### config.mk
export PLATFORM = asap7
export DESIGN_NAME = scan_sched_ctrl
export DESIGN_NICKNAME = d
export VERILOG_FILES = /design/src/rtl/scan_sched_ctrl.sv
export SDC_FILE = /design/constraint.sdc
export NUM_CORES = 1
export LEC_CHECK = 0
export ABC_CLOCK_PERIOD_IN_PS = 380
export BUFFER_PORTS_ARGS = -buffer_cell BUFx2_ASAP7_75t_R
export CORE_ASPECT_RATIO = 0.7
export CORE_MARGIN = 1
export CORE_UTILIZATION = 55
export CORNER = BC
export CTS_CLUSTER_SIZE = 24
export DETAILED_ROUTE_END_ITERATION = 8
export GPL_TIMING_DRIVEN = 1
export PLACE_DENSITY = 0.82
export RECOVER_POWER = 50
export REMOVE_ABC_BUFFERS = 1
export SLEW_MARGIN = 15
export SYNTH_ARGS = -nofsm -noshare
export SYNTH_HDL_FRONTEND = slang
export SYNTH_SLANG_ARGS = --single-unit
### constraint.sdc
# times in ps, capacitances in fF
create_clock -name clk -period 380 [get_ports clk]
set_clock_uncertainty 5 [all_clocks]
set_input_delay 114 -clock clk [delete_from_list [all_inputs] [get_ports clk]]
set_output_delay 114 -clock clk [all_outputs]
set_load 2 [all_outputs]
### src/rtl/scan_sched_ctrl.sv
// Depth-first scheduler for a scan-style polar decoder: channel load, then F/G/LEAF/BOTTOM sequencing.
// Optional stall input is enabled by defining SCAN_SCHED_STALL_EN.
module scan_sched_ctrl #(
    parameter int N = 1024,
    parameter int P = 128
) (
    input  logic        clk,
    input  logic        rst,
`ifdef SCAN_SCHED_STALL_EN
    input  logic        stall,
`endif
    input  logic        start,
    input  logic        channel_ready,
    output logic        busy,
    output logic        done,
    output logic        channel,
    output logic [5:0]  channel_count,
    output logic [3:0]  op_type,
    output logic [3:0]  op_type_next,
    output logic [10:0] I_Nv,
    output logic [10:0] I_Nv_next,
    output logic [4:0]  counter,
    output logic [4:0]  counter_next,
    output logic [9:0]  address1,
    output logic [9:0]  address1_next,
    output logic [12:0] O_bit_count
);

    typedef enum logic [1:0] {IDLE, LOAD, DECODE} state_t;

    localparam logic [3:0]  OP_F      = 4'b0000;
    localparam logic [3:0]  OP_G      = 4'b0001;
    localparam logic [3:0]  OP_BOTTOM = 4'b0010;
    localparam logic [3:0]  OP_LEAF   = 4'b0011;
    localparam logic [3:0]  OP_NOP    = 4'b1111;
    localparam int          SHIFT     = $clog2(2 * P);
    localparam logic [10:0] SIZE_N    = 11'(N);
    localparam logic [12:0] BITS_N    = 13'(N);
    localparam logic [5:0]  LAST_WORD = 6'(N / P - 1);

    state_t      state_q, state_d;
    logic        done_q, done_d;
    logic [5:0]  cc_q, cc_d;
    logic [3:0]  op_q, op_d;
    logic [10:0] size_q, size_d;
    logic [4:0]  cnt_q, cnt_d;
    logic [9:0]  addr_q, addr_d;
    logic [12:0] obc_q, obc_d;

    logic        stall_act;
    logic [10:0] dur;
    logic [10:0] half;
    logic [10:0] dbl;
    logic        last_cycle;
    logic        frame_end;
    logic [3:0]  succ_op;
    logic [10:0] succ_size;
    logic [9:0]  succ_addr;
    logic [12:0] obc_inc;

`ifdef SCAN_SCHED_STALL_EN
    assign stall_act = stall && (state_q != IDLE);
`else
    assign stall_act = 1'b0;
`endif

    // Successor of the current operation in the depth-first tree walk.
    always_comb begin
        dur        = size_q >> SHIFT;
        if (dur == 11'd0) dur = 11'd1;
        last_cycle = ({6'd0, cnt_q} == (dur - 11'd1));
        half       = size_q >> 1;
        dbl        = size_q << 1;
        frame_end  = 1'b0;
        succ_op    = OP_NOP;
        succ_size  = 11'd0;
        succ_addr  = 10'd0;
        case (op_q)
            OP_F, OP_G: begin
                succ_op   = (half > 11'd2) ? OP_F : OP_LEAF;
                succ_size = half;
                succ_addr = {addr_q[8:0], (op_q == OP_G)};
            end
            OP_LEAF, OP_BOTTOM: begin
                succ_size = dbl;
                succ_addr = addr_q >> 1;
                if (!addr_q[0]) begin
                    succ_op = OP_G;
                end else if (dbl == SIZE_N) begin
                    frame_end = 1'b1;
                end else begin
                    succ_op = OP_BOTTOM;
                end
            end
            default: frame_end = 1'b1;
        endcase
    end

    always_comb begin
        state_d = state_q;
        done_d  = 1'b0;
        cc_d    = cc_q;
        op_d    = op_q;
        size_d  = size_q;
        cnt_d   = cnt_q;
        addr_d  = addr_q;
        obc_d   = obc_q;
        obc_inc = obc_q + 13'd2;
        if (!stall_act) begin
            case (state_q)
                IDLE: begin
                    if (start) begin
                        state_d = LOAD;
                        cc_d    = 6'd0;
                        obc_d   = 13'd0;
                    end
                end
                LOAD: begin
                    if (channel_ready) begin
                        if (cc_q == LAST_WORD) begin
                            state_d = DECODE;
                            cc_d    = 6'd0;
                            op_d    = OP_F;
                            size_d  = SIZE_N;
                            cnt_d   = 5'd0;
                            addr_d  = 10'd0;
                        end else begin
                            cc_d = cc_q + 6'd1;
                        end
                    end
                end
                DECODE: begin
                    if (op_q == OP_LEAF) obc_d = (obc_inc >= BITS_N) ? BITS_N : obc_inc;
                    if (!last_cycle) begin
                        cnt_d = cnt_q + 5'd1;
                    end else if (frame_end) begin
                        state_d = IDLE;
                        done_d  = 1'b1;
                        op_d    = OP_NOP;
                        size_d  = 11'd0;
                        cnt_d   = 5'd0;
                        addr_d  = 10'd0;
                    end else begin
                        op_d   = succ_op;
                        size_d = succ_size;
                        cnt_d  = 5'd0;
                        addr_d = succ_addr;
                    end
                end
                default: state_d = IDLE;
            endcase
        end
    end

    always_ff @(posedge clk or negedge rst) begin
        if (!rst) begin
            state_q <= IDLE;
            done_q  <= 1'b0;
            cc_q    <= 6'd0;
            op_q    <= OP_NOP;
            size_q  <= 11'd0;
            cnt_q   <= 5'd0;
            addr_q  <= 10'd0;
            obc_q   <= 13'd0;
        end else begin
            state_q <= state_d;
            done_q  <= done_d;
            cc_q    <= cc_d;
            op_q    <= op_d;
            size_q  <= size_d;
            cnt_q   <= cnt_d;
            addr_q  <= addr_d;
            obc_q   <= obc_d;
        end
    end

    // Outside DECODE the look-ahead advertises the first operation of the next frame.
    always_comb begin
        if (stall_act && (state_q == DECODE)) begin
            op_type_next  = op_q;
            I_Nv_next     = size_q;
            counter_next  = cnt_q;
            address1_next = addr_q;
        end else if (state_q != DECODE) begin
            op_type_next  = OP_F;
            I_Nv_next     = SIZE_N;
            counter_next  = 5'd0;
            address1_next = 10'd0;
        end else begin
            op_type_next  = op_d;
            I_Nv_next     = size_d;
            counter_next  = cnt_d;
            address1_next = addr_d;
        end
    end

    assign busy          = (state_q != IDLE);
    assign done          = done_q;
    assign channel       = (state_q == DECODE);
    assign channel_count = cc_q;
    assign op_type       = op_q;
    assign I_Nv          = size_q;
    assign counter       = cnt_q;
    assign address1      = addr_q;
    assign O_bit_count   = obc_q;

endmodule

==> reports/summary.txt, run 1 <==
Outcome -> complete, but fails checks
Violated checks -> setup timing
First-pass GRT wire length -> 1730 um
Routed WL per cell -> 1.90 um
Adder-Cell Fraction of Synth Area -> 0%
Flops & latches, synth -> 49
Fin nets -> 518
Simple-gate share of the synthesized area -> 21.4%
Worst slew margin -> 44.1%
Count of cell types in the netlist -> 36
Initial core utilization -> 57.2%
Fmax -> 2500 MHz
Peak VDD IR -> 0.00954 V
Critical path launch point type -> flip-flop
Row count -> 28
RSZ-0062 raised after global routing -> yes
Setup ws final -> -19.9 ps
Clk buf depth -> 2
Worst hold path type -> flip-flop to flip-flop
TritonRoute pass-1 iters -> 4
Fin. max-slew vios -> 0
CP Class -> flip-flop to output port
Final hold vios -> 0
Hold slack -> 38.2 ps
Placed cell count -> 536
Avg Inst Size Synth -> 0.131 um^2
Number of routed nets with antenna violations -> 0
Number of port buffers -> 82
Die X-Extent -> 13.2 um
Static leakage -> 35.2 nW
Worst Path Arrival -> 281 ps
DR WL M4 -> 125 um
M3 wire len -> 520 um
Worst EP required -> 261 ps
GRT Total Usage -> 10.1%
Final Cycle Share -> 105%
GPL Wtd Cong -> 0.558
CTS buffer count -> 5
Compound-gate portion of the synthesized area -> 27.1%
Final setup viols -> 27
Ys flop type -> DFFASRHQNx1
Routed vias/inst -> 6.98
Final Non-Filler Cells -> 571
1st-iter DRT viols -> 112
# diodes -> 0
Synth Instances -> 366
DRC Markers -> 0
# Max-Cap Violations -> 0
Dpl hpwl -> 790 um
Synthesis-to-finish area growth -> 24.9%
CTS tree -> done
Sink Count -> 49
Cell area after synthesis -> 48.1 um^2
GRT overflow -> 0
Boundary pin count -> 86
Finished Core Util -> 71.4%
Largest family of logic cells by synthesized area -> compound AO/OA/AOI/OAI gates
Hold_buf cts -> 0
WL final -> 1090 um
PD cells -> 18900 nW/um^2
Die height -> 9.82 um
CP Capture Type -> output port
Clk root buf -> BUFx4
Vias in the first global route -> 3552
Sequential area share after synthesis -> 38.6%
XOR/XNOR share of the synthesized area -> 1.33%
DRT M2 WL -> 398 um
Synth Warn # -> 1
Largest net degree at the start of global routing -> 32
Worst-Margin Slew -> 179 ps
Clock-pin slew on the worst setup and hold paths -> 23 ps
Final Critical Period -> 400 ps
Core area -> 84.1 um^2
H-tree depth -> 2
TNS Setup -> -416 ps
Total Die Area -> 129 um^2
Clock Latency Late Sink -> 44 ps
Total Power -> 1.14 mW
Proportion of layout cells with a drive suffix above 1 -> 36.5%
Async set-reset flop share out of synthesis -> 100%
CP max FO -> 10
Via count -> 3984
worst paths after layout:
| path | to | from | slack (ps) | cells past startpoint |
|---|---|---|---|---|
| min in group asynchronous | I_Nv[4]$_DFF_PN0_ | rst | 75 | 1 |
| max reg2reg | I_Nv[7]$_DFF_PN0_ | I_Nv[10]$_DFF_PN0_ | 79 | 8 |
| min reg2reg | O_bit_count[8]$_DFFE_PN0P_ | O_bit_count[8]$_DFFE_PN0P_ | 38 | 1 |
| max in group asynchronous | counter[2]$_DFF_PN0_ | rst | 222 | 2 |
| max | address1_next[3] | I_Nv[10]$_DFF_PN0_ | -20 | 8 |
| min | O_bit_count[8]$_DFFE_PN0P_ | O_bit_count[8]$_DFFE_PN0P_ | 38 | 1 |
critical path, cell delays in order (launching register included):
cell	delay (ps)
DFFASRHQNx1	60
INVx5	10
OA211x2	27
OR3x1	19
OR4x2	38
BUFx6f	20
OR4x1	35
OAI21x1	8
BUFx3	16
stage by stage:
step,worst slack (ps),area [um^2]
2_1_floorplan,-42.4,47.4
4_1_cts,-18.6,59.4
6_report,-19.9,60.0
3_5_place_dp,18.6,56.2
5_1_grt,-26.0,60.0
3_3_place_gp,23.0,56.2
repair_timing:
action                     CTS  global route
pin swaps                    6             1
setup buffers               19             6
setup endpoints to repair   27            28
resized for setup           36             2
cloned                       1             1
Yosys cell counts, drive strengths merged, types with 2 or more instances:
master	n	area, um^2
NAND2	15	1.37
OR4	22	2.25
OR2	9	0.787
OAI22	3	0.437
AOI211	2	0.350
AOI22	2	0.292
OR3	9	0.787
OR5	2	0.233
OA21	9	0.919
AO32	2	0.233
AND2	18	1.57
INV	55	2.54
AND3	12	1.05
AND5	3	0.350
DFFASRHQN	49	18.6
AO21	31	2.71
NOR2	13	1.14
XNOR2	3	0.481
OA22	9	1.31
OAI21	52	6.07
AOI21	2	0.233
BUF	31	2.87
AND4	6	0.612
cell families (layout without fill, tap and decap cells):
group | after synthesis | in the layout
compound gates | 115 | 115
buf+inv | 86 | 185
flops | 49 | 49
other cells | 2 | 52
simple gates | 110 | 110
xor+xnor | 4 | 4
registers in the layout (all words and copies together) (netlist names):
signal / cells
O_bit_count: 10
address1: 10
I_Nv: 11
op_type: 4
state_q: 2
counter: 5
done: 1
channel_count: 6
where the power goes:
group / internal [mW] / total (mW) / switching [mW]
combinational: 0.303 / 0.603 / 0.300
clock: 0.0484 / 0.114 / 0.0652
sequential: 0.281 / 0.419 / 0.138
per-layer routing:
metal  global-route usage [%]  vias to the layer above  part of all wire (%)
M4                       2.69                       65                    12
M3                       19.6                      311                    48
M1                          -                     1485                     -
M5                       2.94                        0                   3.7
M6                          0                        0                     0
M7                          0                        -                     0
M2                       24.2                     2123                    37
layout make-up:
| type | instances | area, um^2 |
|---|---|---|
| Multi-Input combinational cell | 229 | 24.1 |
| Clock inverter | 1 | 0.0729 |
| Tie cell | 52 | 2.27 |
| Fill cell | 430 | 24.1 |
| Timing Repair Buffer | 122 | 10.1 |
| Inverter | 55 | 2.54 |
| Clock buffer | 7 | 0.758 |
| Tap cell | 56 | 1.63 |
| Sequential cell | 49 | 18.6 |
placed cells by master (no fill, tap or decap), types with 3 or more instances in the layout:
cell type / count
AND2x2: 17
AND3x1: 12
AND4x1: 6
AND5x1: 3
AO21x1: 31
BUFx2: 58
BUFx3: 60
BUFx4: 5
BUFx6f: 4
DFFASRHQNx1: 49
INVx1: 51
INVx3: 3
NAND2x1: 14
NOR2x1: 13
OA21x2: 9
OA22x2: 9
OAI21x1: 52
OAI22x1: 3
OR2x2: 9
OR3x1: 8
OR4x1: 21
TIEHIx1: 49
TIELOx1: 3
XNOR2x2: 3
No activity file was read; power rests on OpenSTA's default activity.
==> inputs of run 2 (changes only) <==
ABC_AREA = 1   (was not set)
CORE_UTILIZATION = 56   (was 55)
PLACE_DENSITY = 0.83   (was 0.82)
SETUP_SLACK_MARGIN = 30.0   (was not set)
==> run 2 against run 1 <==
The flow still finishes with violations (setup timing). First-iteration DRC count is 43% lower. Synthesized area is 2.4% higher. Fmax is 4.9% higher. Critical path depth is 5 higher. Register-to-register slack better by 10 ps. Clock-buffer cell count is 1 lower. Final cell count is 6.7% higher. Die area is 0.50% higher. Largest power group unchanged. Critical path type unchanged. Sequential power is 44% lower. Synthesized cell count is 0.82% higher.
==> reports/summary.txt, run 2 <==
Sequential area share after synthesis -> 37.7% (-0.92 points)
Number of routed nets with antenna violations -> 0 (unchanged)
WL final -> 1140 um (+5.1%)
Worst R2R Start -> I_Nv[8]$_DFF_PN0_
Routed vias/inst -> 6.67 (-4.5%)
Via count -> 4060 (+1.9%)
Most frequent cells in the layout -> BUFx3 (74), BUFx2 (63), INVx1 (60), OAI21x1 (57)
Total Power -> 1.21 mW (+6.4%)
Proportion of layout cells with a drive suffix above 1 -> 38.2% (+1.7 points)
Clk root buf -> BUFx4
# Max-Cap Violations -> 0 (unchanged)
R2R cell count -> 13 (+5)
Worst slew margin -> 59.5% (+15 points)
Final Critical Period -> 381 ps (-18.8 ps)
Worst hold path type -> flip-flop to flip-flop
Async set-reset flop share out of synthesis -> 100% (unchanged)
CP Class -> flip-flop to output port
Avg Inst Size Synth -> 0.133 um^2 (+1.6%)
Area fraction of the dominant cell type after synthesis -> 37.7% (-0.92 points)
Flops & latches, synth -> 49 (unchanged)
Die X-Extent -> 13.2 um (+0.26%)
HP Start -> address1[7]$_DFF_PN0_
Synth Instances -> 369 (+0.82%)
CTS tree -> done
PD cells -> 18300 nW/um^2 (-3.3%)
Count of cell types in the netlist -> 32 (-11%)
Synth area leaders -> DFFASRHQNx1 (38%), OAI21x1 (14%), NAND2x1 (8.0%)
Synth top cells by count -> INVx1 (61), OAI21x1 (57), DFFASRHQNx1 (49)
Largest net degree at the start of global routing -> 32 (unchanged)
Setup ws final -> -1.07 ps (+18.8 ps)
Static leakage -> 39.7 nW (+13%)
Outcome -> complete, but fails checks
DRC Markers -> 0 (unchanged)
Clk buf depth -> 2 (unchanged)
R2R setup slack -> 90 ps (+10 ps)
CTS buffer count -> 5 (unchanged)
CP max FO -> 5 (-5)
Critical path launch point type -> flip-flop
Boundary pin count -> 86 (unchanged)
Commonest non-fill, non-tap cell in the layout -> BUFx3
# diodes -> 0 (unchanged)
Final Cycle Share -> 100% (-5.0 points)
First-pass GRT wire length -> 1730 um (+0.29%)
Dpl hpwl -> 764 um (-3.3%)
Ys flop type -> DFFASRHQNx1
TritonRoute pass-1 iters -> 3 (-1)
Min-Delay Endpoint -> address1[7]$_DFF_PN0_
Worst Path Arrival -> 262 ps (-19 ps)
Max FFs per register -> 11 (unchanged)
Total Die Area -> 130 um^2 (+0.50%)
Most frequent cell after synthesis -> INVx1
H-tree depth -> 2 (unchanged)
Fin. max-slew vios -> 0 (unchanged)
Worst-Margin Slew -> 129 ps (-49.5 ps)
Synthesis-to-finish area growth -> 34.2%
RSZ-0062 raised after global routing -> yes
Final setup viols -> 2 (-93%)
Cell area after synthesis -> 49.2 um^2 (+2.4%)
TNS Setup -> -1.29 ps (+415 ps)
Violated checks -> setup timing
1st-iter DRT viols -> 64 (-43%)
Worst EP required -> 261 ps (about the same)
Clock-pin slew on the worst setup and hold paths -> 23 ps (about the same)
Sink Count -> 49 (unchanged)
Fin nets -> 556 (+7.3%)
Peak VDD IR -> 0.0103 V (+7.8%)
Die height -> 9.85 um (+0.24%)
Fmax -> 2620 MHz (+4.9%)
Cell taking the most area after synthesis -> DFFASRHQNx1
GRT Total Usage -> 9.98% (-0.13 points)
Clock Latency Late Sink -> 44 ps (about the same)
Row count -> 28 (unchanged)
WHS Path Cells -> 1 (unchanged)
GRT overflow -> 0 (unchanged)
Initial core utilization -> 58.3% (+1.1 points)
CP Capture Type -> output port
Fill count -> 377 (-12%)
Synth Warn # -> 1 (unchanged)
FF-to-FF End -> I_Nv[8]$_DFF_PN0_
GPL Wtd Cong -> 0.566 (+1.4%)
Number of port buffers -> 82 (unchanged)
Hold_buf cts -> 0 (unchanged)
Routed WL per cell -> 1.87 um (-1.5%)
Final hold vios -> 0 (unchanged)
Hold slack -> 38.5 ps (+0.348 ps)
Core area -> 84.5 um^2 (+0.49%)
Vias in the first global route -> 3676 (+3.5%)
## run 2: final cells by class
cell class	count	area (um^2)	area share [%]
Inverter	66	3.03	4.59
Multi-Input combinational cell	232	27.3	41.4
Timing Repair Buffer	146	12.4	18.7
Sequential cell	49	18.6	28.1
Clock inverter	2	0.160	0.243
Tie cell	52	2.27	3.44
Clock buffer	6	0.685	1.04
Tap cell	56	1.63	2.47
## run 2: logic make-up (layout without fill, tap and decap cells)
group           Yosys count  in the layout  synth area share, %
simple gates            115            116                 23.5
compound gates          106            106                 25.5
buf+inv                  87            220                 9.83
flops                    49             49                 37.7
xor+xnor                 10             10                 3.26
other cells               2             52                0.178
## run 2: timing repair
action                     4_1_cts  5_1_grt
cloned                           1        2
gates resized for setup         36       23
setup buffers                   42       11
pin swaps                       15        8
setup endpoints to repair       28       28
## run 2: how the worst max path moves through the flow
| stage | startpoint | to | cells past startpoint |
|---|---|---|---|
| floorplan | I_Nv[9]$_DFF_PN0_ | op_type_next[2] | 8 |
| global placement | I_Nv[10]$_DFF_PN0_ | I_Nv_next[5] | 10 |
| detailed placement | I_Nv[10]$_DFF_PN0_ | I_Nv_next[7] | 10 |
| CTS | I_Nv[9]$_DFF_PN0_ | I_Nv_next[7] | 11 |
| global route | I_Nv[10]$_DFF_PN0_ | I_Nv_next[9] | 10 |
| finish | I_Nv[8]$_DFF_PN0_ | op_type_next[0] | 13 |
## run 2: worst max-delay path: stages (launching register included)
cell,delay [ps]
DFFASRHQNx1,46
BUFx3,19
INVx5,7
NOR2x2,9
INVx2,6
NAND2x1,6
XOR2x2,33
BUFx3,18
INVx3,4
AOI21x1,9
BUFx2,25
NAND2x2,8
NAND2x1,9
BUFx3,15
## run 2: metrics by stage
stage	instance area [um^2]	instances	utilization (%)	setup slack, ps
2_1_floorplan	49.6	398	-	0.292
3_3_place_gp	58.0	545	68.6	22.5
3_5_place_dp	58.0	545	68.6	18.7
4_1_cts	64.4	596	76.2	5.06
5_1_grt	66.1	609	78.2	-5.24
6_report	66.1	609	78.2	-1.07
## run 2: layer usage
| metal | vias to the layer above | global-route usage [%] | routed length [um] |
|---|---|---|---|
| M7 | - | 0 | 0 |
| M6 | 0 | 0 | 0 |
| M5 | 0 | 2.54 | 40 |
| M4 | 56 | 3.30 | 137 |
| M3 | 324 | 19.6 | 566 |
| M2 | 2189 | 23.4 | 395 |
| M1 | 1491 | - | - |
## run 2: power by group
part / internal [mW] / switching [mW] / total, mW
clock network: 0.0468 / 0.0663 / 0.113
logic: 0.378 / 0.483 / 0.861
registers: 0.192 / 0.0420 / 0.234
total: 0.617 / 0.591 / 1.21
==> inputs of run 3 (changes only) <==
TNS_END_PERCENT = 50   (was not set)
==> run 3 against run 2 <==
The flow still finishes with violations (setup timing). Global-route usage hardly changed. Critical path depth stayed put. Via count is 1.2% lower. Hold slack better by 0.36 ps. Clock power hardly changed. Critical endpoint is now I_Nv_next[0].
==> reports/summary.txt, run 3 (same netlist as run 2, synthesis figures left out) <==
Clock Latency Late Sink -> 44 ps (about the same)
Cell area after layout -> 64.8 um^2 (-1.9%)
RSZ-0062 raised after global routing -> yes
Worst EP required -> 261 ps (about the same)
CP Capture Type -> output port
GRT busiest layer -> M2
Worst hold path type -> flip-flop to flip-flop
CTS tree -> done
Largest net degree at the start of global routing -> 32 (unchanged)
Vias in the first global route -> 3706 (+0.82%)
Sink Count -> 49 (unchanged)
Violated checks -> setup timing
Clock-pin slew on the worst setup and hold paths -> 24 ps (about the same)
Fmax -> 2620 MHz (about the same)
GRT Total Usage -> 10.0% (+0.016 points)
Final Cycle Share -> 100% (about the same)
CP Class -> flip-flop to output port
WL final -> 1090 um (-4.4%)
Min-Delay Endpoint -> address1[7]$_DFF_PN0_
Fill count -> 406 (+7.7%)
Total Die Area -> 130 um^2 (unchanged)
Worst Path Arrival -> 262 ps (about the same)
M4 Track Usage GR -> 3.33% (+0.030 points)
CP max FO -> 5 (unchanged)
Initial core utilization -> 58.3% (unchanged)
Number of routed nets with antenna violations -> 0 (unchanged)
HP Start -> address1[7]$_DFF_PN0_
Static leakage -> 38.4 nW (-3.3%)
Routed WL per cell -> 1.82 um (-3.0%)
R2R setup slack -> 94 ps (+4 ps)
TNS Setup -> -2.26 ps (-0.967 ps)
Setup ws final -> -1.24 ps (-0.165 ps)
GRT overflow -> 0 (unchanged)
M2 Use GR -> 23.4% (-0.035 points)
Row count -> 28 (unchanged)
Die height -> 9.85 um (unchanged)
Clk buf depth -> 2 (unchanged)
Fin nets -> 547 (-1.6%)
# diodes -> 0 (unchanged)
Boundary pin count -> 86 (unchanged)
Core area -> 84.5 um^2 (unchanged)
M3 GRT Util -> 19.7% (+0.12 points)
Final Non-Filler Cells -> 600 (-1.5%)
Outcome -> complete, but fails checks
CTS buffer count -> 5 (unchanged)
First-pass GRT wire length -> 1740 um (+0.29%)
Commonest non-fill, non-tap cell in the layout -> BUFx2
Worst-Margin Slew -> 117 ps (-12.1 ps)
Dpl hpwl -> 764 um (unchanged)
Via count -> 4012 (-1.2%)
Setup WS pre-CTS -> 18.7 ps (unchanged)
WHS Path Cells -> 1 (unchanged)
Most frequent cells in the layout -> BUFx2 (67), BUFx3 (61), INVx1 (60), OAI21x1 (57)
Hold slack -> 38.9 ps (+0.357 ps)
Routed vias/inst -> 6.69 (+0.30%)
Clk root buf -> BUFx4
FF-to-FF End -> I_Nv[2]$_DFF_PN0_
# Max-Cap Violations -> 0 (unchanged)
H-tree depth -> 2 (unchanged)
Worst slew margin -> 63.3% (+3.8 points)
PD cells -> 17700 nW/um^2 (-3.2%)
Die X-Extent -> 13.2 um (unchanged)
Finished Core Util -> 76.7% (-1.5 points)
R2R cell count -> 13 (unchanged)
Placed cell count -> 545 (unchanged)
Total Power -> 1.15 mW (-5.0%)
Fin. max-slew vios -> 0 (unchanged)
Final hold vios -> 0 (unchanged)
Max FFs per register -> 11 (unchanged)
TritonRoute pass-1 iters -> 2 (-1)
Crit path from -> I_Nv[8]$_DFF_PN0_
Worst R2R Start -> I_Nv[8]$_DFF_PN0_
Proportion of layout cells with a drive suffix above 1 -> 36.4% (-1.8 points)
Number of port buffers -> 82 (unchanged)
DRC Markers -> 0 (unchanged)
Final Critical Period -> 381 ps (+0.165 ps)
1st-iter DRT viols -> 53 (-17%)
Critical path launch point type -> flip-flop
Synthesis-to-finish area growth -> 31.7%
Dpl cell area -> 58.0 um^2 (unchanged)
Peak VDD IR -> 0.0101 V (-1.6%)
GPL Wtd Cong -> 0.566 (unchanged)
Final setup viols -> 4 (+2)
[run 3: cell types whose count changed in the layout (fill, tap and decap cells not counted)]
cell	previous run	this run
BUFx2	63	67
BUFx3	74	61
BUFx4f	0	1
BUFx6f	9	8
NAND3x1	10	12
NAND3x2	3	1
NOR2x1	25	27
NOR2x2	6	4
[run 3: what timing repair did]
action,CTS,global route
cloned,1,0
endpoints found under the setup margin,28,28
hold buffers,0,0
pin swaps,15,10
gates resized for setup,29,14
setup buffers,40,6
[run 3: report_power, final]
part / internal, mW / total [mW] / switching, mW
combinational: 0.341 / 0.800 / 0.459
sequential: 0.192 / 0.234 / 0.0418
clock: 0.0468 / 0.113 / 0.0666
total: 0.580 / 1.15 / 0.568
[run 3: routing by layer]
| layer | up-vias | routed length (um) |
|---|---|---|
| M7 | - | 0 |
| M1 | 1475 | - |
| M2 | 2159 | 389 |
| M4 | 56 | 128 |
| M6 | 0 | 0 |
| M3 | 322 | 537 |
| M5 | 0 | 35 |
[run 3: worst max-delay path: stages, from the launching register on]
cell and delay (ps):
DFFASRHQNx1 47, BUFx3 18, INVx5 7, NOR2x2 9, INVx2 6, NAND2x1 8
XOR2x2 35, BUFx2 19, INVx3 5, AOI21x1 11, BUFx2 23, NAND2x2 7
OAI21x1 6, BUFx3 15
[run 3: worst max-delay path by stage]
stage / to / slack [ps] / cells past startpoint
floorplan: op_type_next[2] / 0.3 / 8
global placement: I_Nv_next[5] / 22 / 10
detailed placement: I_Nv_next[7] / 19 / 10
CTS: I_Nv_next[7] / 5 / 11
global route: address1_next[6] / -9 / 10
finish: I_Nv_next[0] / -1 / 13
[run 3: cell type report]
class / instances / area (um^2) / share of cell area, %
clock buffers: 6 / 0.685 / 1.06
multi-input cells: 232 / 27.0 / 41.6
clock inverters: 2 / 0.160 / 0.247
flip-flops and latches: 49 / 18.6 / 28.7
inverters: 66 / 3.03 / 4.68
well taps: 56 / 1.63 / 2.52
tie cells: 52 / 2.27 / 3.51
repair buffers: 137 / 11.5 / 17.7
